==> src/rtl/flit_inject_ni.sv <==
`timescale 1ns/1ps
`default_nettype none
// ============================================================================
// Module   : flit_inject_ni
// Purpose  : Network-interface injector. Buffers an unstallable 20-bit flit
//            stream in a FIFO, tags each flit head/body/tail and injects it
//            into the local router port under credit-based flow control.
// Options  : PARITY_EN - adds output flit_par (even parity over flit_out),
//            registered alongside flit_out. Absent when undefined.
// Revision : 1.0 - initial release
// ============================================================================
module flit_inject_ni #(
  parameter int FLIT_W  = 20,  // payload width per flit
  parameter int PKT_LEN = 30,  // flits per packet (1..63)
  parameter int DEPTH   = 32,  // FIFO entries, power of 2, >= PKT_LEN
  parameter int CREDITS = 4    // router input-buffer slots (1..15)
) (
  input  logic              clk,
  input  logic              RST,          // asynchronous, active low
  input  logic [FLIT_W-1:0] din,
  input  logic              din_valid,
  input  logic              credit_in,
  output logic [FLIT_W+1:0] flit_out,     // {type[1:0], payload}
  output logic              flit_valid,
  output logic [5:0]        fifo_count,
  output logic              overflow,
  output logic              busy
`ifdef PARITY_EN
  ,
  output logic              flit_par
`endif
);

  localparam int         AW        = (DEPTH > 1) ? $clog2(DEPTH) : 1;
  localparam logic [5:0] c_depth   = 6'(DEPTH);
  localparam logic [5:0] c_last    = 6'(PKT_LEN - 1);
  localparam logic [3:0] c_credits = 4'(CREDITS);
  localparam bit         c_single  = (PKT_LEN == 1);

  // Flit type codes carried in the two MSBs of flit_out
  localparam logic [1:0] c_ty_body   = 2'b00;
  localparam logic [1:0] c_ty_head   = 2'b01;
  localparam logic [1:0] c_ty_tail   = 2'b10;
  localparam logic [1:0] c_ty_single = 2'b11;

  typedef enum logic [1:0] {
    ST_IDLE  = 2'd0,
    ST_SEND  = 2'd1,
    ST_STALL = 2'd2
  } state_t;

  // FIFO storage and bookkeeping
  logic [FLIT_W-1:0] mem_q [DEPTH];
  logic [AW-1:0]     wr_ptr_q, wr_ptr_d;
  logic [AW-1:0]     rd_ptr_q, rd_ptr_d;
  logic [5:0]        count_q, count_d;

  // Injection control
  logic [3:0]        credit_q, credit_d;
  logic [5:0]        idx_q, idx_d;
  state_t            state_q, state_d;

  // Registered outputs
  logic [FLIT_W+1:0] flit_out_q, flit_out_d;
  logic              flit_valid_q, flit_valid_d;
  logic              overflow_q, overflow_d;
`ifdef PARITY_EN
  logic              flit_par_q, flit_par_d;
`endif

  // Per-cycle decisions
  logic              w_send;
  logic              w_write;
  logic              w_tail;
  logic [1:0]        w_type;

  // Send and write decisions, all taken on pre-edge state
  always_comb begin
    w_send  = (count_q != 6'd0) && (credit_q != 4'd0);
    // A full FIFO still accepts a write when the head is popped this cycle
    w_write = din_valid && ((count_q != c_depth) || w_send);
    w_tail  = (idx_q == c_last);
    if (c_single) begin
      w_type = c_ty_single;
    end else if (idx_q == 6'd0) begin
      w_type = c_ty_head;
    end else if (w_tail) begin
      w_type = c_ty_tail;
    end else begin
      w_type = c_ty_body;
    end
  end

  // FIFO pointer, occupancy and overflow next-state
  always_comb begin
    wr_ptr_d   = wr_ptr_q;
    rd_ptr_d   = rd_ptr_q;
    count_d    = count_q;
    overflow_d = overflow_q;
    if (w_write) begin
      wr_ptr_d = wr_ptr_q + AW'(1);
    end
    if (w_send) begin
      rd_ptr_d = rd_ptr_q + AW'(1);
    end
    case ({w_write, w_send})
      2'b10:   count_d = count_q + 6'd1;
      2'b01:   count_d = count_q - 6'd1;
      default: count_d = count_q;
    endcase
    // Sticky: the source cannot be stalled, so a drop must be reported
    if (din_valid && !w_write) begin
      overflow_d = 1'b1;
    end
  end

  // Credit counter: spend on send, refill on credit_in, saturate at maximum
  always_comb begin
    credit_d = credit_q;
    case ({w_send, credit_in})
      2'b10:   credit_d = credit_q - 4'd1;
      2'b01:   credit_d = (credit_q == c_credits) ? credit_q : credit_q + 4'd1;
      default: credit_d = credit_q;
    endcase
  end

  // Packet flit index and injection state machine
  always_comb begin
    idx_d   = idx_q;
    state_d = state_q;
    if (w_send) begin
      idx_d = w_tail ? 6'd0 : idx_q + 6'd1;
    end
    case (state_q)
      ST_IDLE: begin
        if (w_send) begin
          state_d = w_tail ? ST_IDLE : ST_SEND;
        end
      end
      ST_SEND, ST_STALL: begin
        if (w_send) begin
          state_d = w_tail ? ST_IDLE : ST_SEND;
        end else begin
          state_d = ST_STALL;
        end
      end
      default: state_d = ST_IDLE;
    endcase
  end

  // Output register: capture the tagged head entry on a send, else hold
  always_comb begin
    flit_valid_d = w_send;
    flit_out_d   = flit_out_q;
    if (w_send) begin
      flit_out_d = {w_type, mem_q[rd_ptr_q]};
    end
`ifdef PARITY_EN
    flit_par_d = flit_par_q;
    if (w_send) begin
      flit_par_d = ^flit_out_d;
    end
`endif
  end

  // FIFO storage write; contents need no reset since count gates every read
  always_ff @(posedge clk) begin
    if (w_write) begin
      mem_q[wr_ptr_q] <= din;
    end
  end

  // State registers with asynchronous active-low reset
  always_ff @(posedge clk or negedge RST) begin
    if (!RST) begin
      wr_ptr_q     <= '0;
      rd_ptr_q     <= '0;
      count_q      <= 6'd0;
      credit_q     <= c_credits;
      idx_q        <= 6'd0;
      state_q      <= ST_IDLE;
      flit_out_q   <= '0;
      flit_valid_q <= 1'b0;
      overflow_q   <= 1'b0;
`ifdef PARITY_EN
      flit_par_q   <= 1'b0;
`endif
    end else begin
      wr_ptr_q     <= wr_ptr_d;
      rd_ptr_q     <= rd_ptr_d;
      count_q      <= count_d;
      credit_q     <= credit_d;
      idx_q        <= idx_d;
      state_q      <= state_d;
      flit_out_q   <= flit_out_d;
      flit_valid_q <= flit_valid_d;
      overflow_q   <= overflow_d;
`ifdef PARITY_EN
      flit_par_q   <= flit_par_d;
`endif
    end
  end

  assign flit_out   = flit_out_q;
  assign flit_valid = flit_valid_q;
  assign fifo_count = count_q;
  assign overflow   = overflow_q;
  assign busy       = (state_q != ST_IDLE) || (count_q != 6'd0);
`ifdef PARITY_EN
  assign flit_par   = flit_par_q;
`endif

endmodule
`default_nettype wire

==> config.mk <==
export PLATFORM = ihp-sg13g2
export DESIGN_NAME = flit_inject_ni
export DESIGN_NICKNAME = d
export VERILOG_FILES = /design/src/rtl/flit_inject_ni.sv
export SDC_FILE = /design/constraint.sdc
export NUM_CORES = 1
export LEC_CHECK = 0
export ABC_AREA = 1
export BUFFER_PORTS_ARGS = -buffer_cell sg13g2_buf_1
export CORE_ASPECT_RATIO = 1.4
export CORE_MARGIN = 24
export CORE_UTILIZATION = 25
export CTS_BUF_LIST = sg13g2_buf_8 sg13g2_buf_16
export DETAILED_ROUTE_END_ITERATION = 10
export RECOVER_POWER = 100
export SLEW_MARGIN = 15
export SYNTH_ARGS = -nofsm -noshare
export SYNTH_HDL_FRONTEND = slang
export SYNTH_SLANG_ARGS = --single-unit
==> constraint.sdc <==
create_clock -name clk -period 1.8 [get_ports clk]
set_input_delay 0.36 -clock clk [delete_from_list [all_inputs] [get_ports clk]]
set_output_delay 0.36 -clock clk [all_outputs]
set_load 0.01 [all_outputs]
==> ihp-sg13g2_excerpts/config.mk <==
# Excerpt of ihp-sg13g2/config.mk
# The design's config.mk overrides what is set with ?=.
export DONT_USE_CELLS += \
sg13g2_lgcp_1 \
sg13g2_sighold \
sg13g2_slgcp_1 \
sg13g2_dfrbp_2
export MIN_ROUTING_LAYER    ?= Metal2
export MAX_ROUTING_LAYER    ?= Metal5
==> ihp-sg13g2_excerpts/tech.lef <==
# Excerpt of ihp-sg13g2/lef/sg13g2_tech.lef
LAYER Metal2
  TYPE ROUTING ;
  DIRECTION VERTICAL ;
  PITCH 0.48 ;
  WIDTH 0.20 ;
END Metal2
LAYER Metal3
  TYPE ROUTING ;
  DIRECTION HORIZONTAL ;
  PITCH 0.42 ;
  WIDTH 0.20 ;
END Metal3
LAYER Metal4
  TYPE ROUTING ;
  DIRECTION VERTICAL ;
  PITCH 0.48 ;
  WIDTH 0.20 ;
END Metal4
LAYER Metal5
  TYPE ROUTING ;
  DIRECTION HORIZONTAL ;
  PITCH 0.42 ;
  WIDTH 0.20 ;
END Metal5
# Excerpt of ihp-sg13g2/lef/sg13g2_stdcell.lef
SITE CoreSite
  CLASS CORE ;
  SIZE 0.48 BY 3.78 ;
END CoreSite
==> ihp-sg13g2_excerpts/setRC.tcl <==
# Excerpt of ihp-sg13g2/setRC.tcl
# Resistance in kohm and capacitance in pF, per um of wire. Final timing uses extracted values instead.
set_layer_rc -layer Metal2 -resistance 2.53519E-03 -capacitance 1.69121E-04
set_layer_rc -layer Metal3 -resistance 1.54329E-03 -capacitance 1.82832E-04
set_layer_rc -layer Metal4 -resistance 6.31424E-04 -capacitance 1.66454E-04
set_layer_rc -layer Metal5 -resistance 6.84051E-04 -capacitance 8.57431E-05
set_wire_rc -signal -resistance 2.07259E-03 -capacitance 1.73072E-04
set_wire_rc -clock -resistance 2.48603E-03 -capacitance 1.44812E-04
==> ihp-sg13g2_excerpts/cells.lib <==
/* An excerpt, not the whole library; the values are those that the flow read. Cells: for some kinds
   of gate, the type with the most instances after synthesis of the first run. It also covers part
   of the worst setup path after layout of the first run. Delay tables are given for some arcs of
   that path, cut to the rows and columns near its slews and loads. Everything else is left out. */
/* ihp-sg13g2/lib/sg13g2_stdcell_typ_1p20V_25C.lib */
library (sg13g2_stdcell_typ_1p20V_25C) {
  delay_model : table_lookup;
  capacitive_load_unit (1,pf);
  leakage_power_unit : "1pW";
  time_unit : "1ns";
  voltage_unit : "1V";
  nom_temperature : 25;
  nom_voltage : 1.2;
  operating_conditions (sg13g2_stdcell_typ_1p20V_25C) {
    process : 1;
    temperature : 25;
    voltage : 1.2;
  }
  lu_table_template (TIMING_DELAY_7x7ds1) {
    variable_1 : input_net_transition;
    variable_2 : total_output_net_capacitance;
  }
  cell (sg13g2_buf_8) {
    area : 23.5872;
    pin (X) {
      direction : "output";
      function : "A";
      max_capacitance : 2.4;
      timing () {
        related_pin : "A";
        timing_sense : positive_unate;
        timing_type : combinational;
        cell_rise (TIMING_DELAY_7x7ds1) {
          index_1 ("0.0966, 0.174, 0.3294");
          index_2 ("0.001, 0.1872");
          values ( \
            "0.0936785, 0.167695", \
            "0.118276, 0.194256", \
            "0.153844, 0.234287" \
          );
        }
      }
    }
    pin (A) {
      direction : "input";
      capacitance : 0.00856578;
    }
  }
  cell (sg13g2_dfrbpq_1) {
    area : 48.9888;
    cell_leakage_power : 510.516;
    pin (Q) {
      direction : "output";
      function : "IQ";
      max_capacitance : 0.3;
      timing () {
        related_pin : "CLK";
        timing_sense : non_unate;
        timing_type : rising_edge;
        cell_rise (TIMING_DELAY_7x7ds1) {
          index_1 ("0.0186, 0.0966");
          index_2 ("0.0234, 0.039, 0.0648");
          values ( \
            "0.221556, 0.264872, 0.336742", \
            "0.259702, 0.303134, 0.374646" \
          );
        }
      }
    }
    pin (CLK) {
      direction : "input";
      capacitance : 0.00276968;
    }
    pin (D) {
      direction : "input";
      capacitance : 0.00141962;
    }
    pin (RESET_B) {
      direction : "input";
      capacitance : 0.00508666;
    }
    ff (IQ,IQN) {
      clear : "RESET_B'";
      clocked_on : "CLK";
      next_state : "D";
    }
  }
  cell (sg13g2_inv_2) {
    area : 7.2576;
    pin (Y) {
      direction : "output";
      function : "!(A)";
      max_capacitance : 0.6;
      timing () {
        related_pin : "A";
        timing_sense : negative_unate;
        timing_type : combinational;
        cell_rise (TIMING_DELAY_7x7ds1) {
          index_1 ("0.0186, 0.0966");
          index_2 ("0.078, 0.1296, 0.216");
          values ( \
            "0.127549, 0.198992, 0.318416", \
            "0.171697, 0.243441, 0.362913" \
          );
        }
      }
    }
    pin (A) {
      direction : "input";
      capacitance : 0.00567488;
    }
  }
  cell (sg13g2_nand2_1) {
    area : 7.2576;
    cell_leakage_power : 81.2456;
    pin (Y) {
      direction : "output";
      function : "!(A*B)";
      max_capacitance : 0.3;
    }
    pin (A) {
      direction : "input";
      capacitance : 0.00288593;
    }
    pin (B) {
      direction : "input";
      capacitance : 0.00297812;
    }
  }
  cell (sg13g2_nand3_1) {
    area : 9.072;
    pin (Y) {
      direction : "output";
      function : "!(A*B*C)";
      max_capacitance : 0.3;
      timing () {
        related_pin : "B";
        timing_sense : negative_unate;
        timing_type : combinational;
        cell_fall (TIMING_DELAY_7x7ds1) {
          index_1 ("0.0186, 0.0966, 0.174");
          index_2 ("0.001, 0.0234");
          values ( \
            "0.0533148, 0.188643", \
            "0.0793009, 0.223065", \
            "0.0964369, 0.254611" \
          );
        }
      }
    }
    pin (A) {
      direction : "input";
      capacitance : 0.00287977;
    }
    pin (B) {
      direction : "input";
      capacitance : 0.00300949;
    }
    pin (C) {
      direction : "input";
      capacitance : 0.00297917;
    }
  }
  cell (sg13g2_o21ai_1) {
    area : 9.072;
    cell_leakage_power : 126.64;
    pin (Y) {
      direction : "output";
      function : "!((A1+A2)*B1)";
      max_capacitance : 0.3;
    }
    pin (A1) {
      direction : "input";
      capacitance : 0.00337155;
    }
    pin (A2) {
      direction : "input";
      capacitance : 0.0033406;
    }
    pin (B1) {
      direction : "input";
      capacitance : 0.00320963;
    }
  }
}
## After elaboration in Yosys (flattened, before gate mapping)

Memory sizes are Yosys's and may differ from the RTL's. A register that Yosys moved wholly into a read port is not among the register bits.
Index checks and enable logic that the tools add are counted.

- Add/sub/neg operators: 7
- Multiply operators: 0
- Div/mod/pow operators: 0
- Magnitude comparators: 0
- Equality and inequality tests: 11
- Shift-type cells: 0
- Multiplexer cells: 12
- Bitwise operators: 0
- Reduce and logical (&&, ||, !) cells: 16

Operators by type and width:

| operator | count |
|---|---|
| 6-bit by 1-bit adder with 6-bit output (second input constant) | 2 |
| 6-bit one-hot mux with 2 select lines | 1 |
| 5-bit by 1-bit adder with 5-bit output (second input constant) | 2 |
| 2-bit two-way mux | 4 |
| 4-bit one-hot mux with 2 select lines | 1 |
| 2-bit by 1-bit == test with 1-bit output (second input constant) | 3 |
| 2-bit == test (second input constant) | 3 |
| 6-bit by 5-bit == test with 1-bit output (second input constant) | 1 |
| 6-bit logical NOT | 1 |
| 6-bit two-way mux | 1 |
| 6-bit != test (second input constant) | 1 |
| 2-bit nonzero test | 3 |
| 6-bit nonzero test | 1 |
| 6-bit by 1-bit subtractor with 6-bit output (second input constant) | 1 |
| 4-bit by 1-bit adder with 4-bit output (second input constant) | 1 |
| 4-bit by 3-bit == test with 1-bit output (second input constant) | 1 |
| 4-bit two-way mux | 1 |
| 2-bit != test (second input constant) | 2 |
| 2-bit one-hot mux with 2 select lines | 1 |
| 4-bit nonzero test | 1 |
| 4-bit by 1-bit subtractor with 4-bit output (second input constant) | 1 |
| 1-bit logical AND | 3 |
| 1-bit two-way mux | 3 |
| 1-bit logical NOT | 2 |
| 4 further kinds | 5 |

- Flip-flop bits (word level): 52
- Latch bits: 0
- Memory bits (writable): 640
- ROM bits: 0
- Output and inout port bits: 31
- Word-level logic and storage cells: 56
- Memories: 1

Memories:

| memory | depth | width | read ports | clocked after memory_dff | write ports | RTL line | text |
|---|---|---|---|---|---|---|---|
| mem_q | 32 | 20 | 1 | 1 | 1 | 53 | `logic [FLIT_W-1:0] mem_q [DEPTH];` |

## Depth between registers and ports, before layout

Gate-level depths: netlist of the first run.

- Depth in word-level cells: 6
- Mapped depth: 14
- Gate-level depth less buffers: 12

## Least setup slack after synthesis of the first run

Ideal clock, no wire load.

- Path type: reg2reg
- Start point: reg count_q[4] (netlist: fifo_count[4])
- End point: reg credit_q[3]
- Setup time: 0.123 ns
- Data arrival time: 1.143 ns
- Required time: 1.677 ns
- Setup slack: 0.534 ns
- Cell stages (with the launch flop): 12
- Clock period less this slack: 1.266 ns
- Cell sequence: dfrbpq_1 -> buf_8 -> nor3_2 -> nand3_1 -> nand2_2 -> nand2_2 -> xnor2_1 -> nor2_2 -> a21oi_2 -> o21ai_1 -> o21ai_1 -> xor2_1

- Cells in the longest elaborated chain, start to end: 5
- Elaborated cells between the ends (all ways): 8
- Those cells by class: eq/ne: 3; mux: 1; reduce/logical: 4

RTL lines:

| what | RTL line | text |
|---|---|---|
| start, declared | 56 | `logic [5:0] count_q, count_d;` |
| start signal, assigned | 191 | `count_q <= count_d;` |
| 6-bit nonzero test * | 79 | `w_send = (count_q != 6'd0) && (credit_q != 4'd0);` |
| 1-bit logical AND * | 79 |  |
| 2-bit by 1-bit == test with 1-bit output or 2-bit == test (tied branches) | 120 | `case ({w_send, credit_in})` |
| 2-bit != test (no source line) or 2-bit nonzero test (tied branches) | n/a |  |
| 2-bit AND reduction (no source line) | n/a |  |
| end signal, assigned | 179 | `credit_q <= c_credits;` |
| end signal, assigned | 192 | `credit_q <= credit_d;` |
| end, declared | 59 | `logic [3:0] credit_q, credit_d;` |

Every way passes the cells marked *; elsewhere a longest branch is shown, timed or not.
A chain may end at the register's enable or synchronous reset.

## Cells and area after synthesis of the first run, for the excerpt's cell types

Cells by type:

| cell type | count | total area (um^2) |
|---|---|---|
| nand2_1 | 780 | 5660.9 |
| o21ai_1 | 693 | 6286.9 |
| dfrbpq_1 | 692 | 33900.2 |
| nand3_1 | 411 | 3728.6 |
| buf_8 | 138 | 3255.0 |
| inv_2 | 1 | 7.3 |
| types not in the excerpt (26) | 895 | 8180.6 |
| all cells | 3610 | 61019.6 |

## Slew, load and delay along the final worst setup path of the first run

Loads are pin plus wire capacitance. Wire resistance can move a delay away from a plain table lookup.

- Path type: reg2reg
- Clock arrival at the launching flip-flop: 0.3366 ns

Arc by arc:

| cell type | pins | transitions | input wire delay (ns) | input slew (ns) | load (pF) | arc delay (ns) | arrival at the output (ns) |
|---|---|---|---|---|---|---|---|
| dfrbpq_1 | CLK->Q | rise->rise | 0.0000 | 0.0259 | 0.0318 | 0.2480 | 0.5846 |
| nand2_1 | A->Y | rise->fall | 0.0006 | 0.1343 | 0.0092 | 0.1047 | 0.6900 |
| inv_2 | A->Y | fall->rise | 0.0001 | 0.0805 | 0.0809 | 0.1656 | 0.8556 |
| buf_8 | A->X | rise->rise | 0.0005 | 0.1695 | 0.0214 | 0.1251 | 0.9812 |
| buf_2 | A->X | rise->rise | 0.0001 | 0.0310 | 0.0692 | 0.1628 | 1.1442 |
| buf_2 | A->X | rise->rise | 0.0020 | 0.1471 | 0.0468 | 0.1807 | 1.3269 |
| buf_1 | A->X | rise->rise | 0.0012 | 0.1031 | 0.0228 | 0.1492 | 1.4774 |
| nand2_1 | A->Y | rise->fall | 0.0003 | 0.1002 | 0.0042 | 0.0700 | 1.5477 |
| nand3_1 | C->Y | fall->rise | 0.0000 | 0.0497 | 0.0058 | 0.0586 | 1.6063 |
| nand3_1 | B->Y | rise->fall | 0.0000 | 0.0482 | 0.0095 | 0.1155 | 1.7219 |
| nand3_1 | A->Y | fall->rise | 0.0002 | 0.1084 | 0.0079 | 0.0777 | 1.7998 |
| nand3_1 | B->Y | rise->fall | 0.0001 | 0.0985 | 0.0041 | 0.0994 | 1.8994 |
| o21ai_1 | B1->Y | fall->rise | 0.0000 | 0.0648 | 0.0044 | 0.0538 | 1.9532 |

- Data arrival time: 1.9532 ns
- Required time: 2.0208 ns
- Setup slack: 0.0676 ns

==> results.txt, run 1 <==
outcome: finished with violations
failing checks: max-fanout violations
1st-iter DRT viols: 1,785
Max-Cap Viols: 0
kind of end point of the critical path: register
GP Congestion: 0.4735
RSZ-0062 raised after global routing: yes
routed vias: 28,188
number of well taps: 0
post-synthesis sequential area ratio: 55.56%
Worst Max-Slew Pin Slew: 0.4702 ns
final instance area: 71,670 um^2
Sw Ratio: 26.82%
number of port buffers: 54
dpl ws: -0.1086 ns
Static Leak: 10,970 nW
Tcrit/Tclk final: 96.25%
Layout Cells excl Fill: 4,630
CTS tree: built
die width: 465.6 um
syn avg cell area: 16.90 um^2
pwr/cell area: 853.3 nW/um^2
Fin. Hold Viols: 0
WP data arrival: 1.95 ns
synthesis-to-finish area growth: 17.46%
post-synthesis register bit count: 692
worst rel slew slack: 81.25%
Tmin final: 1.732 ns
P_sw: 16.40 mW
total negative slack: 0 ns
Hold/Removal Path Class: input pin to register
first-pass GRT wire length: 208.1 mm
most frequent CP cell: nand3_1
crit-path cells: nand2_1, inv_2, buf_8, buf_2, buf_2, buf_1, nand2_1, nand3_1, nand3_1, nand3_1, nand3_1, o21ai_1
dpl hpwl: 109.1 mm
synth top area cells: dfrbpq_1 (56%), o21ai_1 (10%), nand2_1 (9.3%), nand3_1 (6.1%), buf_8 (5.3%)
htree depth: 4
DIE HEIGHT: 632.6 um
DR WL/cell: 30.88 um
vias per cell: 6.088
vias in the first global route: 27,186
drt pass-1 iters: 5
dpl cell area: 66,250 um^2
post-synth cell types: 32
fin. max-slew vios: 0
post-route ant nets: 0
CP delay by family, top: buffers and inverters
Root Buffer: buf_16
Longest Clk Path Bufs: 3
worst-skew pair later-pin latency: 0.36 ns
Max VDD drop: 0.03147 V
total power: 61.16 mW
Worst Path Required: 2.02 ns
max-fanout violation count: 1
final setup fails: 0
IO Count: 55
GRT Util Overall: 6.160%
CP bufs+invs: 5
placeable core area: 241,200 um^2
share of power burned in registers: 51.4%
WL final: 143.0 mm
synthesized netlist cell count: 3,610
GRT overflow: 0
initial antenna violation count: 0
Worst Slack Setup Final: 0.06757 ns
power share of the clock group: 22.7%
area leader, netlist: dfrbpq_1
Placed Cells incl. Taps: 4,507
part of the power in combinational logic: 25.9%
antenna cells: 0
worst hold slack: 0.1955 ns
clock slew at reported path FFs: 0.03 ns
Final Net Count: 4,646
final core occ: 29.71%
die area: 294,500 um^2
Synth Cell Area: 61,020 um^2
share of the synthesized area in the top cell type: 55.56%
Inserted Clock Buffers: 104
Crit Path Max Fanout: 8
slowest stage delay, CP: 0.25 ns
slowest CP cell: dfrbpq_1
Crit Path Class: register to register
CP startpoint kind: register
Cell Rows: 153
clock sinks: 692
Synthesis Warnings: 1
setup slack, reg-to-reg: 0.07 ns
DRC Markers: 0
Setup Skew: 0.02820 ns
largest net degree at the start of global routing: 17
Top FF cell, synth: dfrbpq_1
Int Pwr: 44.75 mW
share of layout cells above drive strength 1: 8.683%
Max Fclk: 577.2 MHz
Starting Density: 25.30%
==> kinds of logic (layout without fill, tap and decap cells) <==
| logic type | count (synthesis) | count (layout) | share of synthesized area (%) |
|---|---|---|---|
| AND/OR/NAND/NOR | 1567 | 1567 | 21.00 |
| AO/OA/AOI/OAI | 884 | 884 | 13.46 |
| XOR/XNOR | 23 | 23 | 0.5471 |
| buffers and inverters | 440 | 821 | 9.340 |
| other | 1 | 640 | 0.01189 |
| multiplexers | 3 | 3 | 0.08920 |
| flip-flops | 692 | 692 | 55.56 |
==> sequential cells by signal (all words and copies together), names as in the netlist <==
name and cells:
flit_valid 1, overflow 1, credit_q 4, wr_ptr_q 5, state_q 2, fifo_count 6, flit_out 22, rd_ptr_q 5
mem_q 640, idx_q 6
==> cells in the final DEF (no fill, tap or decap), types with 2 or more instances in the layout <==
cell and n:
nor2_1 28, nand3_1 411, nor3_2 5, dfrbpq_1 692
nand2b_1 292, buf_2 142, nor2_2 5, xor2_1 3
nand2_1 775, nor3_1 17, buf_16 113, buf_8 53
buf_4 56, nand4_1 2, o21ai_1 693, buf_1 378
nor4_1 3, inv_1 74, inv_4 4, a22oi_1 61
a21oi_2 2, tiehi 640, a221oi_1 12, nor2b_1 7
xnor2_1 20, a21o_1 2, mux2_1 3, nand2_2 20
a21oi_1 114
==> final timing paths <==
check,from,cells after the start,end
setup / recovery,rd_ptr_q[0],12,flit_out[16]
hold / removal,din[10],3,mem_q[8][10]
setup reg to reg,rd_ptr_q[0],12,flit_out[16]
hold reg to reg,mem_q[4][9],2,mem_q[4][9]
max in group asynchronous,RST,3,rd_ptr_q[1]
min in group asynchronous,RST,1,idx_q[2]
==> layout make-up <==
cell class / count / area (um^2)
repair buffers: 629 / 6095
clock buffers: 113 / 5126
fillers: 16010 / 169600
multi-input cells: 2477 / 21460
inverters: 78 / 442.7
tie cells: 640 / 4645
flip-flops and latches: 692 / 33900
clock inverters: 1 / 10.89
==> power groups by stage <==
stage	logic, mW	registers, mW	clock network (mW)
3_3_place_gp	15.4	31.5	0
2_1_floorplan	10.7	30.8	0
5_1_grt	17.7	31.9	14.5
6_report	15.8	31.5	13.9
4_1_cts	15.7	31.5	14.0
3_5_place_dp	15.6	31.6	0
==> synth_stat cells (34+ instances only) <==
cell type  instances
o21ai_1          693
inv_1             74
buf_4             34
dfrbpq_1         692
nand2_1          780
nand3_1          411
a22oi_1           61
nand2b_1         292
buf_2             50
buf_8            138
a21oi_1          114
buf_1            139
==> worst reg2reg max path, delay by kind of cell, from the launching register on <==
kind | cells | stage delay, ns
AO/OA/AOI/OAI | 1 | 0.05
buffers and inverters | 5 | 0.79
AND/OR/NAND/NOR | 6 | 0.54
flip-flops | 1 | 0.25
==> layer usage <==
metal	vias to the layer above	global-route usage [%]	wire, um
Metal5	-	0	35
Metal4	4	0.4589	8804
Metal3	941	9.157	58540
Metal2	13221	15.68	75580
Metal1	14022	-	-
==> repair_timing <==
item	in CTS	in global routing
resized for setup	3	32
setup buffers	0	12
pin swaps	0	3
endpoints found under the hold margin	0	0
hold buffers	0	0
endpoints found under the setup margin	6	136
(Power assumes the default switching activity.)
==> run 2, diff against run 1 <==
--- a/config.mk
+++ b/config.mk
@@ -13,6 +13,7 @@
 export CTS_BUF_LIST = sg13g2_buf_8 sg13g2_buf_16
 export DETAILED_ROUTE_END_ITERATION = 10
 export RECOVER_POWER = 100
+export SETUP_SLACK_MARGIN = 0.15
 export SLEW_MARGIN = 15
 export SYNTH_ARGS = -nofsm -noshare
 export SYNTH_HDL_FRONTEND = slang
==> results.txt, run 2 (same netlist as run 1, synthesis figures left out) <==
failing checks: max-fanout violations (unchanged)
Max-Cap Viols: 0 (unchanged)
Max Fclk: 607.0 MHz (was 577.2 MHz)
Crit Path Max Fanout: 8 (unchanged)
Max VDD drop: 0.03150 V (was 0.03147 V)
die width: 465.6 um (unchanged)
RSZ-0062 raised after global routing: yes (unchanged)
Worst Max-Slew Pin Slew: 0.4517 ns (was 0.4702 ns)
Inserted Clock Buffers: 104 (unchanged)
worst r2r src: fifo_count[3] (was rd_ptr_q[0])
Starting Density: 25.30% (unchanged)
WP data arrival: 1.88 ns (was 1.95 ns)
share of power burned in registers: 51.3% (was 51.4%)
DRC Markers: 0 (unchanged)
Hold/Removal Path Class: input pin to register (unchanged)
worst rel slew slack: 81.99% (was 81.25%)
most frequent cells in the layout: nand2_1 (775), o21ai_1 (693), dfrbpq_1 (690) (was nand2_1 (775), o21ai_1 (693), dfrbpq_1 (692))
Setup Skew: 0.02489 ns (was 0.02820 ns)
synthesis-to-finish area growth: 18.09% (was 17.46%)
number of well taps: 0 (unchanged)
hold path depth: 3 (unchanged)
wl on Metal2: 76.33 mm (was 75.58 mm)
antenna cells: 0 (unchanged)
GRT Util Overall: 6.164% (was 6.160%)
Metal3 WL: 58.47 mm (was 58.54 mm)
part of the power in combinational logic: 26.1% (was 25.9%)
final setup fails: 0 (unchanged)
pwr/cell area: 851.0 nW/um^2 (was 853.3 nW/um^2)
fin. max-slew vios: 0 (unchanged)
GRT Metal3 Usage: 9.161% (was 9.157%)
Sw Ratio: 26.80% (was 26.82%)
Cell Rows: 153 (unchanged)
hold_buf cts: 0 (unchanged)
Placed Cells incl. Taps: 4,507 (unchanged)
hold_sp: din[10] (unchanged)
GRT overflow: 0 (unchanged)
routed vias: 28,281 (was 28,188)
Layout Cells excl Fill: 4,641 (was 4,630)
DR WL/cell: 30.85 um (was 30.88 um)
max reg flops: 640 (unchanged)
Tcrit/Tclk final: 91.53% (was 96.25%)
drt pass-1 iters: 5 (unchanged)
Longest Clk Path Bufs: 3 (unchanged)
power share of the clock group: 22.6% (was 22.7%)
routed wl Metal4: 8.295 mm (was 8.804 mm)
commonest non-fill, non-tap cell in the layout: nand2_1 (unchanged)
P_sw: 16.43 mW (was 16.40 mW)
grt Metal2 use: 15.70% (was 15.68%)
die area: 294,500 um^2 (unchanged)
dpl hpwl: 109.1 mm (unchanged)
GP Congestion: 0.4735 (unchanged)
Final Net Count: 4,657 (was 4,646)
Root Buffer: buf_16 (unchanged)
vias per cell: 6.094 (was 6.088)
max-fanout violation count: 1 (unchanged)
first-pass GRT wire length: 208.2 mm (was 208.1 mm)
placeable core area: 241,200 um^2 (unchanged)
initial antenna violation count: 0 (unchanged)
outcome: finished with violations (unchanged)
GRT busiest layer: Metal2 (unchanged)
WL final: 143.2 mm (was 143.0 mm)
CTS tree: built (unchanged)
CP startpoint kind: register (unchanged)
clock sinks: 692 (unchanged)
Fin. Hold Viols: 0 (unchanged)
DIE HEIGHT: 632.6 um (unchanged)
Top reg by flops: mem_q (unchanged)
share of layout cells above drive strength 1: 8.619% (was 8.683%)
htree depth: 4 (unchanged)
clock slew at reported path FFs: 0.03 ns (about the same)
setup slack, reg-to-reg: 0.15 ns (was 0.07 ns)
Metal4 Usage GRT: 0.4575% (was 0.4589%)
Int Pwr: 44.88 mW (was 44.75 mW)
Worst Path Required: 2.03 ns (was 2.02 ns)
capture point of the worst reg-to-reg path: mem_q[11][12] (was flit_out[16])
total power: 61.32 mW (was 61.16 mW)
Static Leak: 10,950 nW (was 10,970 nW)
vias in the first global route: 27,190 (was 27,186)
Tmin final: 1.648 ns (was 1.732 ns)
worst-skew pair later-pin latency: 0.36 ns (about the same)
Reg2Reg Depth: 15 (was 12)
IO Count: 55 (unchanged)
Crit Path Class: register to register (unchanged)
largest net degree at the start of global routing: 17 (unchanged)
kind of end point of the critical path: register (unchanged)
number of port buffers: 54 (unchanged)
Worst Hold Path EP: mem_q[8][10] (unchanged)
1st-iter DRT viols: 1,735 (was 1,785)
post-route ant nets: 0 (unchanged)
## run 2: worst max path at each step
stage / to / cells after the start / from / slack [ns]
2_1_floorplan: credit_q[3] / 11 / fifo_count[4] / 0.53
3_3_place_gp: mem_q[12][9] / 12 / fifo_count[4] / 0.06
3_5_place_dp: flit_out[16] / 12 / rd_ptr_q[0] / -0.11
4_1_cts: flit_out[16] / 12 / rd_ptr_q[0] / 0.11
5_1_grt: mem_q[15][19] / 13 / fifo_count[4] / 0.06
6_report: mem_q[11][12] / 15 / fifo_count[3] / 0.15
## run 2: timing repair
action,CTS,global route
gates resized for setup,47,70
endpoints found under the hold margin,0,0
setup buffers,0,20
pin swaps,1,9
setup endpoints to repair,181,491
## run 2: layout make-up
class	instances	area, um^2
Tie cell	640	4645
Fill cell	15991	169200
Clock inverter	1	10.89
Multi-Input combinational cell	2477	21420
Sequential cell	692	33900
Clock buffer	113	5126
Inverter	78	446.3
Timing Repair Buffer	640	6503
## run 2: per-layer routing
metal	vias up	part of all wire [%]
Metal5	-	0.060
Metal3	882	41
Metal2	13348	53
Metal4	9	5.8
Metal1	14042	-
## run 2: power groups by stage
stage	clock network, mW	registers [mW]	logic, mW
6_report	13.9	31.4	16.0
5_1_grt	14.5	31.9	17.8
4_1_cts	14.0	31.5	15.8
3_5_place_dp	0	31.6	15.6
3_3_place_gp	0	31.5	15.4
2_1_floorplan	0	30.8	10.7
## run 2: critical path, cell delays in order (launching register included)
cell	delay, ns
dfrbpq_1	0.21
nor3_2	0.12
nand2_1	0.07
inv_1	0.05
nand4_1	0.14
nand2_2	0.14
nor2_1	0.09
nand2_2	0.06
inv_4	0.05
buf_1	0.07
nand2_1	0.06
buf_8	0.11
buf_1	0.09
buf_4	0.13
nand2_1	0.07
o21ai_1	0.05
## run 2: stage by stage
step                cell area [um^2]  utilization, %  hold WS (ns)  TNS, ns  setup WS, ns
floorplan                      65660               -        0.2646        0        0.5343
global placement               66250           27.46        0.2744        0       0.06048
detailed placement             66250           27.46        0.2754  -0.1638       -0.1086
CTS                            71590           29.68        0.1441        0        0.1100
global route                   72060           29.87        0.1222        0       0.05858
finish                         72060           29.87        0.1965        0        0.1525
==> run 3, diff against run 2 <==
==> constraint.sdc (replaced) <==
create_clock -name clk -period 1.6 [get_ports clk]
set_input_delay 0.32 -clock clk [delete_from_list [all_inputs] [get_ports clk]]
set_output_delay 0.32 -clock clk [all_outputs]
set_load 0.01 [all_outputs]
==> results.txt, run 3 (same netlist as run 1, synthesis figures left out) <==
final setup fails: 1 (was 0)
Tmin final: 1.689 ns (was 1.648 ns)
number of well taps: 0 (unchanged)
dpl hpwl: 108.9 mm (was 109.1 mm)
Max Fclk: 592.1 MHz (was 607.0 MHz)
Cell Rows: 153 (unchanged)
IO Count: 55 (unchanged)
GRT Util Overall: 6.229% (was 6.164%)
Starting Density: 25.30% (unchanged)
Layout Cells excl Fill: 4,742 (was 4,641)
pwr/cell area: 945.8 nW/um^2 (was 851.0 nW/um^2)
initial antenna violation count: 0 (unchanged)
capture point of the worst reg-to-reg path: overflow (was mem_q[11][12])
placeable core area: 241,200 um^2 (unchanged)
Sw Ratio: 26.89% (was 26.80%)
P_sw: 19.40 mW (was 16.43 mW)
CP startpoint kind: register (unchanged)
Hold/Removal Path Class: input pin to register (unchanged)
Max VDD drop: 0.04768 V (was 0.03150 V)
RSZ-0062 raised after global routing: yes (unchanged)
GP Congestion: 0.4947 (was 0.4735)
post-route ant nets: 0 (unchanged)
vias in the first global route: 27,456 (was 27,190)
total power: 72.15 mW (was 61.32 mW)
synthesis-to-finish area growth: 25.01% (was 18.09%)
power share of the clock group: 21.7% (was 22.6%)
fin. max-slew vios: 0 (unchanged)
WP data arrival: 1.91 ns (was 1.88 ns)
GRT overflow: 0 (unchanged)
drt pass-1 iters: 5 (unchanged)
hold_buf cts: 0 (unchanged)
Max-Cap Viols: 0 (unchanged)
clock slew at reported path FFs: 0.03 ns (about the same)
part of the power in combinational logic: 29.2% (was 26.1%)
most frequent cells in the layout: nand2_1 (711), o21ai_1 (693), dfrbpq_1 (689) (was nand2_1 (775), o21ai_1 (693), dfrbpq_1 (690))
Fin. Hold Viols: 0 (unchanged)
Worst Slack Setup Final: -0.08895 ns (was 0.1525 ns)
DR WL/cell: 30.98 um (was 30.85 um)
Crit Path Class: register to register (unchanged)
worst-skew pair later-pin latency: 0.37 ns (was 0.36 ns)
Placed Cells incl. Taps: 4,538 (was 4,507)
max reg flops: 640 (unchanged)
htree depth: 4 (unchanged)
die area: 294,500 um^2 (unchanged)
Root Buffer: buf_16 (unchanged)
share of power burned in registers: 49.1% (was 51.3%)
worst rel slew slack: 82.48% (was 81.99%)
first-pass GRT wire length: 209.8 mm (was 208.2 mm)
antenna cells: 0 (unchanged)
Worst Path Required: 1.82 ns (was 2.03 ns)
routed vias: 28,863 (was 28,281)
WL final: 146.9 mm (was 143.2 mm)
number of port buffers: 54 (unchanged)
clock sinks: 692 (unchanged)
die width: 465.6 um (unchanged)
commonest non-fill, non-tap cell in the layout: nand2_1 (unchanged)
Reg2Reg Depth: 18 (was 15)
vias per cell: 6.087 (was 6.094)
Crit Path Max Fanout: 2 (was 8)
worst setup path endpoint: overflow (was mem_q[11][12])
largest net degree at the start of global routing: 17 (unchanged)
Longest Clk Path Bufs: 3 (unchanged)
setup slack, reg-to-reg: -0.09 ns (was 0.15 ns)
share of layout cells above drive strength 1: 14.13% (was 8.619%)
Setup Skew: 0.02914 ns (was 0.02489 ns)
Inserted Clock Buffers: 104 (unchanged)
Static Leak: 10,820 nW (was 10,950 nW)
kind of end point of the critical path: register (unchanged)
DRC Markers: 0 (unchanged)
Tcrit/Tclk final: 105.6% (was 91.53%)
Worst Max-Slew Pin Slew: 0.4392 ns (was 0.4517 ns)
Int Pwr: 52.73 mW (was 44.88 mW)
1st-iter DRT viols: 1,828 (was 1,735)
worst r2r src: fifo_count[2] (was fifo_count[3])
CTS tree: built (unchanged)
Final Net Count: 4,758 (was 4,657)
failing checks: max-fanout violations, negative setup slack (was max-fanout violations)
Top reg by flops: mem_q (unchanged)
Worst setup startpoint: fifo_count[2] (was fifo_count[3])
DIE HEIGHT: 632.6 um (unchanged)
max-fanout violation count: 1 (unchanged)
outcome: finished with violations (unchanged)
==> run 3: final cells by class <==
cell class / count / area [um^2]
clock buffer: 113 / 5126
clock inverter: 1 / 10.89
fill: 15593 / 165000
inverter: 78 / 469.9
multi-input combinational: 2477 / 21830
sequential: 692 / 33910
tie: 640 / 4645
timing repair buffer: 741 / 10290
==> run 3: timing repair <==
item | 4_1_cts | 5_1_grt
setup buffers | 26 | 65
pin swaps | 15 | 83
hold endpoints to repair | 0 | 0
setup endpoints to repair | 277 | 589
resized for setup | 112 | 327
==> run 3: routing by layer <==
| metal | wire length [um] | track usage, % | up-vias | share of wire (%) |
|---|---|---|---|---|
| Metal4 | 9113 | 0.4575 | 11 | 6.2 |
| Metal5 | 25 | 0 | - | 0.017 |
| Metal2 | 78840 | 16.08 | 13584 | 54 |
| Metal1 | - | - | 14284 | - |
| Metal3 | 58920 | 9.084 | 984 | 40 |
==> run 3: worst max-delay path, stage by stage, from the launching register on <==
cell      delay [ns]
dfrbpq_1        0.19
nor3_2          0.13
nand2_2         0.07
inv_2           0.04
nand4_1         0.14
buf_1           0.12
buf_1           0.08
buf_2           0.08
buf_2           0.07
buf_2           0.07
buf_1           0.06
buf_1           0.06
buf_1           0.06
buf_1           0.06
buf_1           0.06
buf_1           0.06
buf_1           0.06
buf_2           0.07
o21ai_1         0.08
==> run 3: metrics by stage <==
step           util (%)  setup WS, ns  TNS (ns)  hold slack, ns  area (um^2)
5_1_grt           31.62       -0.1878   -0.2635          0.1331        76280
6_report          31.62      -0.08895  -0.08895          0.2138        76280
2_1_floorplan         -        0.3343         0          0.2646        65660
4_1_cts           30.37       0.08419         0          0.1137        73260
3_5_place_dp      27.92       -0.1648    -2.931          0.2737        67350
3_3_place_gp      27.92      -0.09721    -1.567          0.2741        67350
==> run 3: power by group through the flow <==
stage,sequential [mW],clock (mW),combinational [mW]
after floorplan,34.6,0,12.0
after global placement,35.3,0,18.2
after detailed placement,35.5,0,18.6
after CTS,35.3,15.8,19.0
after global routing,35.9,16.4,23.1
final,35.4,15.7,21.1
==> run 3: worst min path at each step <==
stage	start	end	slack (ns)	cells after the start
after floorplan	mem_q[0][0]	mem_q[0][0]	0.26	2
after global placement	mem_q[13][2]	mem_q[13][2]	0.27	2
after detailed placement	overflow	overflow	0.27	2
after CTS	din[6]	mem_q[1][6]	0.11	3
after global routing	din[6]	mem_q[1][6]	0.13	3
final	din_valid	overflow	0.21	3
